<file path="src/rtl/neuron_driver_pkg.sv">
// Shared types and constants for the neuron operand sequencer.
// Holds the FSM state encoding, activation-select codes and the Q5.10 unit value.
package neuron_driver_pkg;

  typedef enum logic [2:0] {
    StIdle = 3'd0,
    StFill = 3'd1,
    StClr  = 3'd2,
    StMac  = 3'd3,
    StAct  = 3'd4,
    StHold = 3'd5
  } state_e;

  localparam logic [1:0] ActSig  = 2'b00;
  localparam logic [1:0] ActTanh = 2'b01;
  localparam logic [1:0] ActRelu = 2'b10;

  localparam logic [15:0] QOne = 16'h0400;

endpackage

</file>
<file path="src/rtl/neuron_vec_buf.sv">
// N_MAX-entry input/weight register file: one write port, combinational read.
module neuron_vec_buf #(
  parameter int unsigned WIDTH = 15,
  parameter int unsigned N_MAX = 8,
  parameter int unsigned AW    = 3
) (
  input  logic           clk_i,
  input  logic           rst_ni,
  input  logic           we_i,
  input  logic [AW-1:0]  waddr_i,
  input  logic [WIDTH:0] wx_i,
  input  logic [WIDTH:0] ww_i,
  input  logic [AW-1:0]  raddr_i,
  output logic [WIDTH:0] rx_o,
  output logic [WIDTH:0] rw_o
);

  logic [WIDTH:0] x_q [N_MAX];
  logic [WIDTH:0] w_q [N_MAX];

  always_ff @(posedge clk_i or negedge rst_ni) begin
    if (!rst_ni) begin
      for (int i = 0; i < N_MAX; i++) begin
        x_q[i] <= '0;
        w_q[i] <= '0;
      end
    end else if (we_i) begin
      x_q[waddr_i] <= wx_i;
      w_q[waddr_i] <= ww_i;
    end
  end

  assign rx_o = x_q[raddr_i];
  assign rw_o = w_q[raddr_i];

endmodule

</file>
<file path="src/rtl/neuron_driver.sv">
// Operand sequencer for the CORDIC neuron: buffers a vector, replays it one pair
// per CORDIC pass, runs the activation stage and returns the result downstream.
module neuron_driver
  import neuron_driver_pkg::*;
#(
  parameter int unsigned WIDTH   = 15,
  parameter int unsigned N_MAX   = 8,
  parameter int unsigned ITERS   = 16,
  parameter int unsigned TIMEOUT = 64
) (
  input  logic           clk,
  input  logic           ext_reset,
  input  logic           in_valid,
  output logic           in_ready,
  input  logic [WIDTH:0] in_x,
  input  logic [WIDTH:0] in_w,
  input  logic           in_last,
  input  logic [WIDTH:0] bias,
  input  logic [1:0]     act_sel,
  output logic [WIDTH:0] nrn_x,
  output logic [WIDTH:0] nrn_y,
  output logic [WIDTH:0] nrn_z,
  output logic           nrn_rst,
  output logic [1:0]     nrn_sel,
  output logic           nrn_af_en,
  input  logic           nrn_complete,
  input  logic [WIDTH:0] nrn_f,
  output logic           out_valid,
  input  logic           out_ready,
  output logic [WIDTH:0] out_data,
  output logic           out_err
);

  localparam int unsigned CW = $clog2(N_MAX + 1);
  localparam int unsigned AW = (N_MAX > 1) ? $clog2(N_MAX) : 1;
  localparam int unsigned IW = (ITERS > 1) ? $clog2(ITERS) : 1;
  localparam int unsigned TW = $clog2(TIMEOUT + 1);

  state_e         state_q, state_d;
  logic [CW-1:0]  count_q, count_d;
  logic [AW-1:0]  idx_q, idx_d;
  logic [IW-1:0]  iter_q, iter_d;
  logic [TW-1:0]  timer_q, timer_d;
  logic           err_q, err_d;
  logic [WIDTH:0] bias_q, bias_d;
  logic [1:0]     sel_q, sel_d;
  logic [WIDTH:0] data_q, data_d;
  logic           en_q;
  logic [WIDTH:0] buf_x, buf_w;
  logic           accept;

  assign accept = in_valid & in_ready;

  neuron_vec_buf #(
    .WIDTH (WIDTH),
    .N_MAX (N_MAX),
    .AW    (AW)
  ) u_vec_buf (
    .clk_i   (clk),
    .rst_ni  (ext_reset),
    .we_i    (accept),
    .waddr_i (count_q[AW-1:0]),
    .wx_i    (in_x),
    .ww_i    (in_w),
    .raddr_i (idx_q),
    .rx_o    (buf_x),
    .rw_o    (buf_w)
  );

  // en_q keeps in_ready low while reset is held and for the first cycle after release.
  always_ff @(posedge clk or negedge ext_reset) begin
    if (!ext_reset) begin
      state_q <= StIdle;
      count_q <= '0;
      idx_q   <= '0;
      iter_q  <= '0;
      timer_q <= '0;
      err_q   <= 1'b0;
      bias_q  <= '0;
      sel_q   <= ActSig;
      data_q  <= '0;
      en_q    <= 1'b0;
    end else begin
      state_q <= state_d;
      count_q <= count_d;
      idx_q   <= idx_d;
      iter_q  <= iter_d;
      timer_q <= timer_d;
      err_q   <= err_d;
      bias_q  <= bias_d;
      sel_q   <= sel_d;
      data_q  <= data_d;
      en_q    <= 1'b1;
    end
  end

  always_comb begin
    state_d = state_q;
    count_d = count_q;
    idx_d   = idx_q;
    iter_d  = iter_q;
    timer_d = timer_q;
    err_d   = err_q;
    bias_d  = bias_q;
    sel_d   = sel_q;
    data_d  = data_q;
    unique case (state_q)
      StIdle, StFill: begin
        if (accept) begin
          count_d = count_q + CW'(1);
          if (state_q == StIdle) begin
            bias_d  = bias;
            sel_d   = act_sel;
            state_d = StFill;
          end
          if (in_last) begin
            state_d = StClr;
            idx_d   = '0;
          end else if (count_q == CW'(N_MAX - 1)) begin
            // Buffer full without a last marker: truncate and flag.
            state_d = StClr;
            idx_d   = '0;
            err_d   = 1'b1;
          end
        end
      end
      StClr: begin
        idx_d   = '0;
        iter_d  = '0;
        state_d = StMac;
      end
      StMac: begin
        if (iter_q == IW'(ITERS - 1)) begin
          iter_d = '0;
          if (CW'(idx_q) + CW'(1) == count_q) begin
            timer_d = '0;
            state_d = StAct;
          end else begin
            idx_d = idx_q + AW'(1);
          end
        end else begin
          iter_d = iter_q + IW'(1);
        end
      end
      StAct: begin
        // Completion takes priority over a coincident timeout.
        if (nrn_complete) begin
          data_d  = nrn_f;
          state_d = StHold;
        end else if (timer_q == TW'(TIMEOUT)) begin
          data_d  = '0;
          err_d   = 1'b1;
          state_d = StHold;
        end else begin
          timer_d = timer_q + TW'(1);
        end
      end
      StHold: begin
        if (out_ready) begin
          count_d = '0;
          err_d   = 1'b0;
          state_d = StIdle;
        end
      end
      default: state_d = StIdle;
    endcase
  end

  always_comb begin
    in_ready  = 1'b0;
    nrn_x     = '0;
    nrn_y     = '0;
    nrn_z     = '0;
    nrn_rst   = 1'b0;
    nrn_af_en = 1'b0;
    out_valid = 1'b0;
    unique case (state_q)
      StIdle, StFill: in_ready = en_q && (count_q < CW'(N_MAX));
      StClr, StMac, StAct, StHold: begin
        nrn_x     = buf_x;
        nrn_z     = buf_w;
        nrn_y     = bias_q;
        nrn_rst   = (state_q == StClr);
        nrn_af_en = (state_q == StAct);
        out_valid = (state_q == StHold);
      end
      default: in_ready = 1'b0;
    endcase
  end

  assign nrn_sel  = sel_q;
  assign out_data = data_q;
  assign out_err  = err_q & (state_q == StHold);

endmodule
</file>
<file path="config.mk">
export PLATFORM = asap7
export DESIGN_NAME = neuron_driver
export DESIGN_NICKNAME = d
export VERILOG_FILES = /design/src/rtl/neuron_driver_pkg.sv /design/src/rtl/neuron_vec_buf.sv /design/src/rtl/neuron_driver.sv
export SDC_FILE = /design/constraint.sdc
export NUM_CORES = 1
export LEC_CHECK = 0
export ABC_AREA = 1
export CAP_MARGIN = 25
export CORE_ASPECT_RATIO = 0.5
export CORE_UTILIZATION = 36
export CORNER = WC
export CTS_BUF_LIST = BUFx8_ASAP7_75t_R
export CTS_CLUSTER_SIZE = 10
export DETAILED_ROUTE_END_ITERATION = 10
export DONT_BUFFER_PORTS = 1
export GPL_ROUTABILITY_DRIVEN = 0
export SYNTH_ARGS = -nofsm -noshare
export SYNTH_HDL_FRONTEND = slang
export SYNTH_SLANG_ARGS = --single-unit
export TNS_END_PERCENT = 20
</file>
<file path="constraint.sdc">
# times in ps, capacitances in fF
create_clock -name clk -period 484 [get_ports clk]
set_input_delay 24.2 -clock clk [delete_from_list [all_inputs] [get_ports clk]]
set_output_delay 24.2 -clock clk [all_outputs]
set_load 2 [all_outputs]
</file>
## After elaboration in Yosys (flattened, before gate mapping)

Cells that the tools add are included.

| storage, ports and cells | value |
|---|---|
| register bits | 313 |
| output and inout port bits | 71 |

| operators by class | value |
|---|---|
| reduce and logical (&&, ||, !) cells | 18 |
| add/subtract/negate cells | 5 |
| multiplexer cells | 52 |
| order comparisons | 4 |
| equal/unequal tests | 22 |
| bitwise logic cells | 4 |

Operator list:

| operator | count |
|---|---|
| 128-bit bitwise mux | 2 |
| 16-bit 2-to-1 mux | 10 |
| 16-bit binary-select mux with 3-bit select | 2 |
| 16-bit demux with 3-bit select | 1 |
| 3-bit 2-to-1 mux | 14 |
| 7-bit 2-to-1 mux | 4 |
| 2-bit inequality test, second input constant | 10 |
| 4-bit case mux with 2 select lines | 2 |
| 3-bit case mux with 5 select lines | 1 |
| 7-bit case mux with 2 select lines | 1 |
| 4-bit 2-to-1 mux | 3 |
| 1-bit 2-to-1 mux | 10 |
| 5-bit AND reduction | 2 |
| 3-bit case mux with 3 select lines | 1 |
| 4-bit by 1-bit adder with 4-bit output, second input constant | 2 |
| 4-bit greater-or-equal comparator, second input constant | 2 |
| 3-bit inverter with 4-bit output | 2 |
| 2-bit nonzero test | 4 |
| 7-bit by 1-bit adder with 7-bit output, second input constant | 1 |
| 7-bit equality test, second input constant | 1 |
| 7-bit AND reduction | 1 |
| 3-bit by 2-bit equality test with 1-bit output, second input constant | 2 |
| 3-bit equality test, second input constant | 2 |
| 3-bit inequality test, second input constant | 2 |
| other kinds (19) | 23 |

## Logic depth before layout (Yosys ltp)

Gate-level depths: netlist (run 1).

| depth | value |
|---|---|
| word-level depth | 6 |
| gate-level depth with buffers | 11 |

## Hierarchy

From an unflattened synthesis (run 1), not the netlist that was laid out.

| second synthesis, totals | value |
|---|---|
| cell total of the unflattened synthesis | 1,703 |
| area, all modules | 248.472 µm² |

By module, submodules not included:

| module | seq. area each (µm²) | instances | area an instance (µm²) | cells each |
|---|---|---|---|---|
| neuron_vec_buf | 97.044 | 1 | 197.515 | 1,305 |
| neuron_driver | 21.608 | 1 | 50.957 | 398 |

## Worst setup path before layout (run 1)

Ideal clock, no wire load.

| path | value |
|---|---|
| kind | register to register |
| from | reg state_q[2] |
| to | reg timer_q[0] |
| clock period less this slack | 443.6 ps |
| arrival time | 402.9 ps |
| path buffers | 0 |
| slack | 40.4 ps |
| stages on the path, launching flop included | 9 |
| cell sequence | DFFASRHQNx1 INVx2 NAND2x1 NOR2x2 OAI21x1 OAI21x1 INVx1 OAI21x1 OAI21x1 |

| on the way | value |
|---|---|
| cells in the longest elaborated chain, start to end | 3 |
| elaborated cells between the ends (all ways) | 9 |
| those cells by class | 6 x eq/ne; 1 x mux; 2 x reduce/logical |

RTL lines:

| what | RTL line | RTL |
|---|---|---|
| start: declaration | neuron_driver.sv:39 | `state_e state_q, state_d;` |
| start signal: assignment | neuron_driver.sv:73 | `state_q <= StIdle;` |
| start signal: assignment | neuron_driver.sv:84 | `state_q <= state_d;` |
| 3-bit equality test or 3-bit by 2-bit equality test with 1-bit output (tied branches) | neuron_driver.sv:107 | `unique case (state_q)` |
| 2-bit inequality test (no source line) or 2-bit nonzero test (tied branches) | -- |  |
| 5-bit AND reduction (no source line) | -- |  |
| end signal: assignment | neuron_driver.sv:88 | `timer_q <= timer_d;` |
| end: declaration | neuron_driver.sv:43 | `logic [TW-1:0] timer_q, timer_d;` |

Parallel ways exist; a longest one is shown, timed or not.
A chain may end at the register's enable or synchronous reset.

## Worst setup path in the final report (run 1)

| path | value |
|---|---|
| from | reg idx_q[0] |
| to | out nrn_x[8] |

| on the way | value |
|---|---|
| cells in the longest elaborated chain, start to end | 5 |

RTL lines:

| what | RTL line | RTL |
|---|---|---|
| start: declaration | neuron_driver.sv:41 | `logic [AW-1:0] idx_q, idx_d;` |
| start signal: assignment | neuron_driver.sv:86 | `idx_q <= idx_d;` |
| 3-bit inverter with 4-bit output (implied by the code) | neuron_vec_buf.sv:33 | `assign rx_o = x_q[raddr_i];` |
| 16-bit binary-select mux with 3-bit select | neuron_vec_buf.sv:33 |  |
| 16-bit 2-to-1 mux (implied by the code) (2 in series) | neuron_vec_buf.sv:33 |  |
| 16-bit 2-to-1 mux | neuron_driver.sv:177 | `unique case (state_q)` |
| end: declaration | neuron_driver.sv:20 | `output logic [WIDTH:0] nrn_x,` |

Every way passes these cells. The select of a mux whose other input is x is not followed.

==> impl_metrics.csv, run 1 <==
group,metric,value,unit
yosys,synthTopCellsByCount,"DFFASRHQNx1 (313), AO21x1 (245), NOR2x1 (228)",
yosys,synth-seq-cells,313,
clock_tree,cts_root_buf,"BUFx8",
yosys,synth_ff_type,"DFFASRHQNx1",
place,hpwl,3070,µm
yosys,synth_cell_types,38,
power_and_ir_drop,power.switching,1.025,mW
sta,slew_headroom,0.1668,
critical_path,start_kind,"register",
sta,period_needed,497.1,ps
power_and_ir_drop,peakVddDrop,2.718,mV
finish,syn2layout_area_growth,20.43,%
route,dr.first_iter.drc_count,413,
global_route,overflow,0,
sta,worst_pin_slew,266.6,ps
route,ant_nets,0,
yosys,ys_seq_area_frac,0.5042,
route,first_pass_iters,4,
power_and_ir_drop,swShare,0.3518,
floorplan,start_util,0.3655,
yosys,synth_top_area_share,0.5042,
critical_path,cp.arrival,473,ps
run,cap_viol_max_count,0,
floorplan,die_x,38.16,µm
global_route,grt_max_degree,314,
clock_tree,clkTransAtPathRegs,23,ps
global_route,grt_pass1_vias,15600,
critical_path,worstSetupEndpointType,"output port",
power_and_ir_drop,p_comb_frac,0.445,
yosys,synthesis.area,235.3,µm²
power_and_ir_drop,p_leak,2707,nW
clock_tree,tritoncts,"done",
power_and_ir_drop,p_int,1.886,mW
critical_path,crit_required,460,ps
sta,fin_skew,8.592,ps
clock_tree,clk_path_buf_depth,3,
route,route.final.wire_length,5514,µm
floorplan,die_area,766.1,µm²
route,via_count,17050,
min_path,worstHoldPathType,"in -> reg",
sta,fmax,2012,MHz
floorplan,rows,66,
route,viasPerCell,7.111,
yosys,yosysWarnings,1,
sta,finalSetupViolCount,32,
outcome,violations,"negative setup slack",
power_and_ir_drop,design_power_total,2.914,mW
power_and_ir_drop,power_density,10280,nW/µm²
yosys,synth_top_area_cell,"DFFASRHQNx1",
finish,n_antenna_cell,0,
power_and_ir_drop,pwr-share-clk,0.153,
yosys,synth_area_leaders,"DFFASRHQNx1 (50%), AO21x1 (9.1%), NOR2x1 (8.5%), OA21x2 (6.4%), AO221x1 (4.0%)",
sta,hold_violations,0,
power_and_ir_drop,p_seq_frac,0.402,
route,wl_per_cell,2.299,µm
global_route,grt_first_pass_wirelength,8489,µm
clock_tree,cts_made_buffers,38,
place,io_buffers,0,
sta,fin_ws,-13.14,ps
critical_path,crit_path_max_fanout,22,
sta,rsz0062_at_grt,"true",
yosys,synthCells,1613,
yosys,synth_most_common_cell,"DFFASRHQNx1",
critical_path,path_class,"reg -> out",
route,drcViolationCount,0,
finish,fin_nets,2289,
clock_tree,cts.sink_count,313,
yosys,ys_async_sr_fraction,1.000,
finish,final_util,0.4402,
finish,fillCellCount,3187,
sta,min_period_over_period,1.027,
floorplan,io_pins,143,
global_route,grt_use_total,0.08618,
clock_tree,clk_latency,120,ps
floorplan,core-area,643.8,µm²
yosys,syn_area_per_cell,0.1459,µm²
sta,slew_violations,0,
outcome,status,"finished with violations",
floorplan,die_h,20.08,µm
clock_tree,h-tree-depth,2,
finish,layout-drive-gt1-share,0.2724,
worst max-delay path, cell delays in order, from the launching register on:
cell	delay, ps
DFFASRHQNx1	92
BUFx6f	42
INVx5	18
BUFx4	71
AOI21x1	33
OA21x2	43
OA21x2	31
worst paths after layout:
kind	from	to	slack [ps]	depth (start not counted)
min	act_sel[0]	nrn_sel[0]	8	5
max reg2reg	state_q[2]	u_vec_buf.x_q[110]	6	8
max	idx_q[0]	nrn_x[8]	-13	6
min reg2reg	iter_q[3]	iter_q[3]	96	1
max in group asynchronous	ext_reset	u_vec_buf.x_q[63]	250	6
min in group asynchronous	ext_reset	u_vec_buf.w_q[73]	10	5
per-stage QoR:
| stage | hold slack, ps | cells | instance area, µm² | setup TNS [ps] | worst slack [ps] |
|---|---|---|---|---|---|
| 6_report | 8.375 | 2398 | 283.4 | -230.3 | -13.14 |
| 5_1_grt | 1.226 | 2398 | 283.4 | -1005 | -28.97 |
| 4_1_cts | -127.0 | 2383 | 280.8 | -623.1 | -21.16 |
| 3_5_place_dp | 3.445 | 2039 | 249.6 | 0 | 11.74 |
| 3_3_place_gp | 5.426 | 2039 | 249.6 | 0 | 14.70 |
| 2_1_floorplan | -4.048 | 1926 | 249.0 | 0 | 40.40 |
power by group through the flow:
stage / registers (mW) / clock network (mW) / logic [mW]
floorplan: 1.16 / 0 / 1.05
global placement: 1.18 / 0 / 1.16
detailed placement: 1.18 / 0 / 1.17
CTS: 1.17 / 0.451 / 1.28
global route: 1.19 / 0.474 / 1.37
finish: 1.17 / 0.445 / 1.30
kinds of logic after synthesis:
logic type / share of synthesized area
simple gates: 0.1424
flops: 0.5042
compound gates: 0.2664
xor+xnor: 0.002850
buf+inv: 0.08390
other cells: 0.0001859
registers in the layout (all words and copies together), names as in the netlist:
signal	flops
u_vec_buf.w_q	128
timer_q	7
en_q	1
iter_q	4
u_vec_buf.x_q	128
nrn_sel	2
err_q	1
count_q	4
bias_q	16
out_data	16
state_q	3
idx_q	3
layout make-up:
type	count	area, µm²	area share
clock buffers	42	7.348	0.02593
clock inverters	13	0.6561	0.002315
inverters	214	9.652	0.03406
multi-input cells	974	97.18	0.3429
flip-flops and latches	313	118.7	0.4187
well taps	166	4.841	0.01708
tie cells	314	13.73	0.04846
repair buffers	362	31.33	0.1106
repair_timing:
| action | in CTS | in global routing |
|---|---|---|
| setup buffers | 5 | 7 |
| hold buffers | 280 | 6 |
| pin swaps | 18 | 3 |
| endpoints found under the setup margin | 48 | 206 |
| gates cloned | 4 | 0 |
| resized for setup | 60 | 21 |
| endpoints found under the hold margin | 621 | 177 |
cells in the final DEF (no fill, tap or decap), types with 4 or more instances in the layout:
cell,count
BUFx8,45
AND3x1,6
BUFx12f,8
NAND2x1,95
OR3x1,10
DFFASRHQNx1,313
AO21x1,245
BUFx2,309
TIEHIx1,314
BUFx5,6
NAND2x2,5
BUFx6f,20
OAI21x1,30
NOR2x2,4
AND2x2,6
BUFx3,7
NOR2x1,226
NAND3x1,5
AOI21x1,72
INVx1,215
AO21x2,20
AO22x1,17
AO221x1,64
OA21x2,148
INVx2,6
routing by layer:
metal,routed length (µm),up-vias,part of all wire,GRT usage
M1,-,6205,-,-
M2,2118,9756,0.38,0.2041
M4,510,172,0.092,0.02296
M6,0,0,0,0
M7,0,-,0,0
M3,2711,919,0.49,0.1761
M5,173,0,0.031,0.01782
Note: power is estimated with default switching activity, not from simulation.
==> inputs of run 2 (changes only) <==
--- a/constraint.sdc
+++ b/constraint.sdc
@@ -4,2 +4,2 @@
 set_output_delay 24.2 -clock clk [all_outputs]
-set_load 2 [all_outputs]
+set_load 5 [all_outputs]
==> impl_metrics.csv, run 2 (same netlist as run 1, synthesis figures left out) <==
group,metric,value,unit
critical_path,crit_required,460,ps
route,wl_per_cell,2.314,µm
sta,hold_violations,0,
outcome,status,"finished with violations",
finish,syn2layout_area_growth,21.53,%
clock_tree,clkTransAtPathRegs,23,ps
power_and_ir_drop,peakVddDrop,3.079,mV
finish,fin_nets,2305,
sta,period_needed,533.5,ps
finish,register_area,118.7,µm²
clock_tree,cts_made_buffers,38,
sta,worst_pin_slew,261.6,ps
route,drcViolationCount,0,
critical_path,cp.arrival,509,ps
route,wl_m2,2154,µm
route,dr.first_iter.drc_count,422,
finish,largestRegisters,"u_vec_buf.w_q: 128 flops, u_vec_buf.x_q: 128 flops",
critical_path,worstSetupStartpoint,"idx_q[0]",
critical_path,reg2reg_slack,-22,ps
clock_tree,h-tree-depth,2,
clock_tree,cts.sink_count,313,
critical_path,r2r_start,"idx_q[0]",
critical_path,reg2reg_depth,11,
min_path,min_delay_path_depth,5,
finish,fillCellCount,3225,
finish,multi_input_area,98.55,µm²
route,first_pass_iters,6,
place,io_buffers,0,
route,viasPerCell,7.073,
min_path,hold_end,"u_vec_buf.w_q[71]",
sta,slew_headroom,0.1825,
run,cap_viol_max_count,0,
clock_tree,cts_root_buf,"BUFx8",
floorplan,rows,66,
route,dr_wl_m4,528,µm
route,ant_nets,0,
floorplan,start_util,0.3655,
critical_path,timing.rr.end,"timer_q[6]",
sta,fmax,1874,MHz
global_route,grt_max_degree,314,
route,top_layer,"M5",
floorplan,io_pins,143,
route,routed-wl-m3,2714,µm
route,route.final.wire_length,5579,µm
critical_path,worstSetupEndpointType,"output port",
sta,slew_violations,0,
power_and_ir_drop,power_density,10680,nW/µm²
finish,n_antenna_cell,0,
global_route,grt_use_total,0.08689,
floorplan,die_area,766.1,µm²
finish,layout-drive-gt1-share,0.2860,
outcome,violations,"negative setup slack",
place,hpwl,3174,µm
floorplan,die_x,38.16,µm
critical_path,crit_path_max_fanout,35,
critical_path,start_kind,"register",
critical_path,path_class,"reg -> out",
global_route,overflow,0,
sta,min_period_over_period,1.102,
place,dp_slack,14.89,ps
sta,fin_ws,-49.53,ps
global_route,grt_first_pass_wirelength,8496,µm
finish,finalNonFillerCells,2411,
sta,finalSetupViolCount,39,
place,dpl.cell_count,2045,
clock_tree,clk_path_buf_depth,3,
power_and_ir_drop,p_leak,2778,nW
global_route,grt_pass1_vias,15270,
clock_tree,clk_latency,118,ps
sta,rsz0062_at_grt,"true",
route,via_count,17050,
floorplan,core-area,643.8,µm²
sta,setup_tns,-1233,ps
clock_tree,tritoncts,"done",
power_and_ir_drop,design_power_total,3.053,mW
min_path,min-delay-start,"in_w[7]",
sta,fin_skew,7.092,ps
floorplan,die_h,20.08,µm
finish,final_cell_mix,"TIEHIx1 (314), BUFx2 (314), DFFASRHQNx1 (313)",
min_path,worstHoldPathType,"in -> reg",
run 2: cell types whose count changed in the layout (fill, tap and decap cells not counted), moves of 2 or more:
| cell | before | now |
|---|---|---|
| BUFx4f | 3 | 5 |
| NOR2x1 | 226 | 210 |
| NAND2x2 | 5 | 7 |
| BUFx6f | 20 | 23 |
| BUFx2 | 309 | 314 |
| BUFx3 | 7 | 16 |
| INVx1 | 215 | 212 |
| BUFx8 | 45 | 41 |
| BUFx5 | 6 | 2 |
| NOR2x2 | 4 | 20 |
run 2: cell type report:
cell class | count | share of cell area
repair buffers | 377 | 0.1149
inverters | 214 | 0.03375
clock inverters | 12 | 0.002345
clock buffers | 40 | 0.02447
tie cells | 314 | 0.04803
flip-flops and latches | 313 | 0.4149
well taps | 166 | 0.01693
multi-input cells | 975 | 0.3446
run 2: stage by stage:
step / area [µm²] / hold WS (ps) / utilization
2_1_floorplan: 249.0 / -4.048 / -
3_3_place_gp: 249.9 / 5.932 / 0.3881
3_5_place_dp: 249.9 / 27.69 / 0.3881
4_1_cts: 281.6 / -104.6 / 0.4375
5_1_grt: 286.0 / 1.819 / 0.4442
6_report: 286.0 / 7.334 / 0.4442
run 2: worst max-delay path by stage:
stage / endpoint / cells after the start
2_1_floorplan: timer_q[0] / 8
3_3_place_gp: u_vec_buf.x_q[55] / 9
3_5_place_dp: u_vec_buf.x_q[58] / 9
4_1_cts: nrn_x[10] / 7
5_1_grt: nrn_z[0] / 7
6_report: nrn_z[0] / 7
run 2: critical path: stages, from the launching register on:
cell,delay [ps]
DFFASRHQNx1,99
BUFx6f,41
BUFx3,35
BUFx12f,33
AO21x1,49
AOI21x1,20
OA21x2,36
OA21x2,49
run 2: report_power, final:
| group | switching (mW) | total (mW) | leakage, nW | internal [mW] |
|---|---|---|---|---|
| sequential | 0.186 | 1.18 | 773 | 0.991 |
| clock | 0.210 | 0.434 | 140 | 0.224 |
| combinational | 0.753 | 1.44 | 1860 | 0.687 |
run 2: timing repair:
item	4_1_cts	5_1_grt
pin swaps	10	20
cloned	4	5
resized for setup	76	41
setup buffers	7	12
hold buffers	279	5
endpoints found under the setup margin	49	207
endpoints found under the hold margin	621	177
run 2: routing by layer:
metal / vias to the layer above / track usage
M1: 6232 / -
M2: 9667 / 0.2097
M3: 990 / 0.1756
M4: 165 / 0.02115
M5: 0 / 0.01850
M6: 0 / 0
M7: - / 0
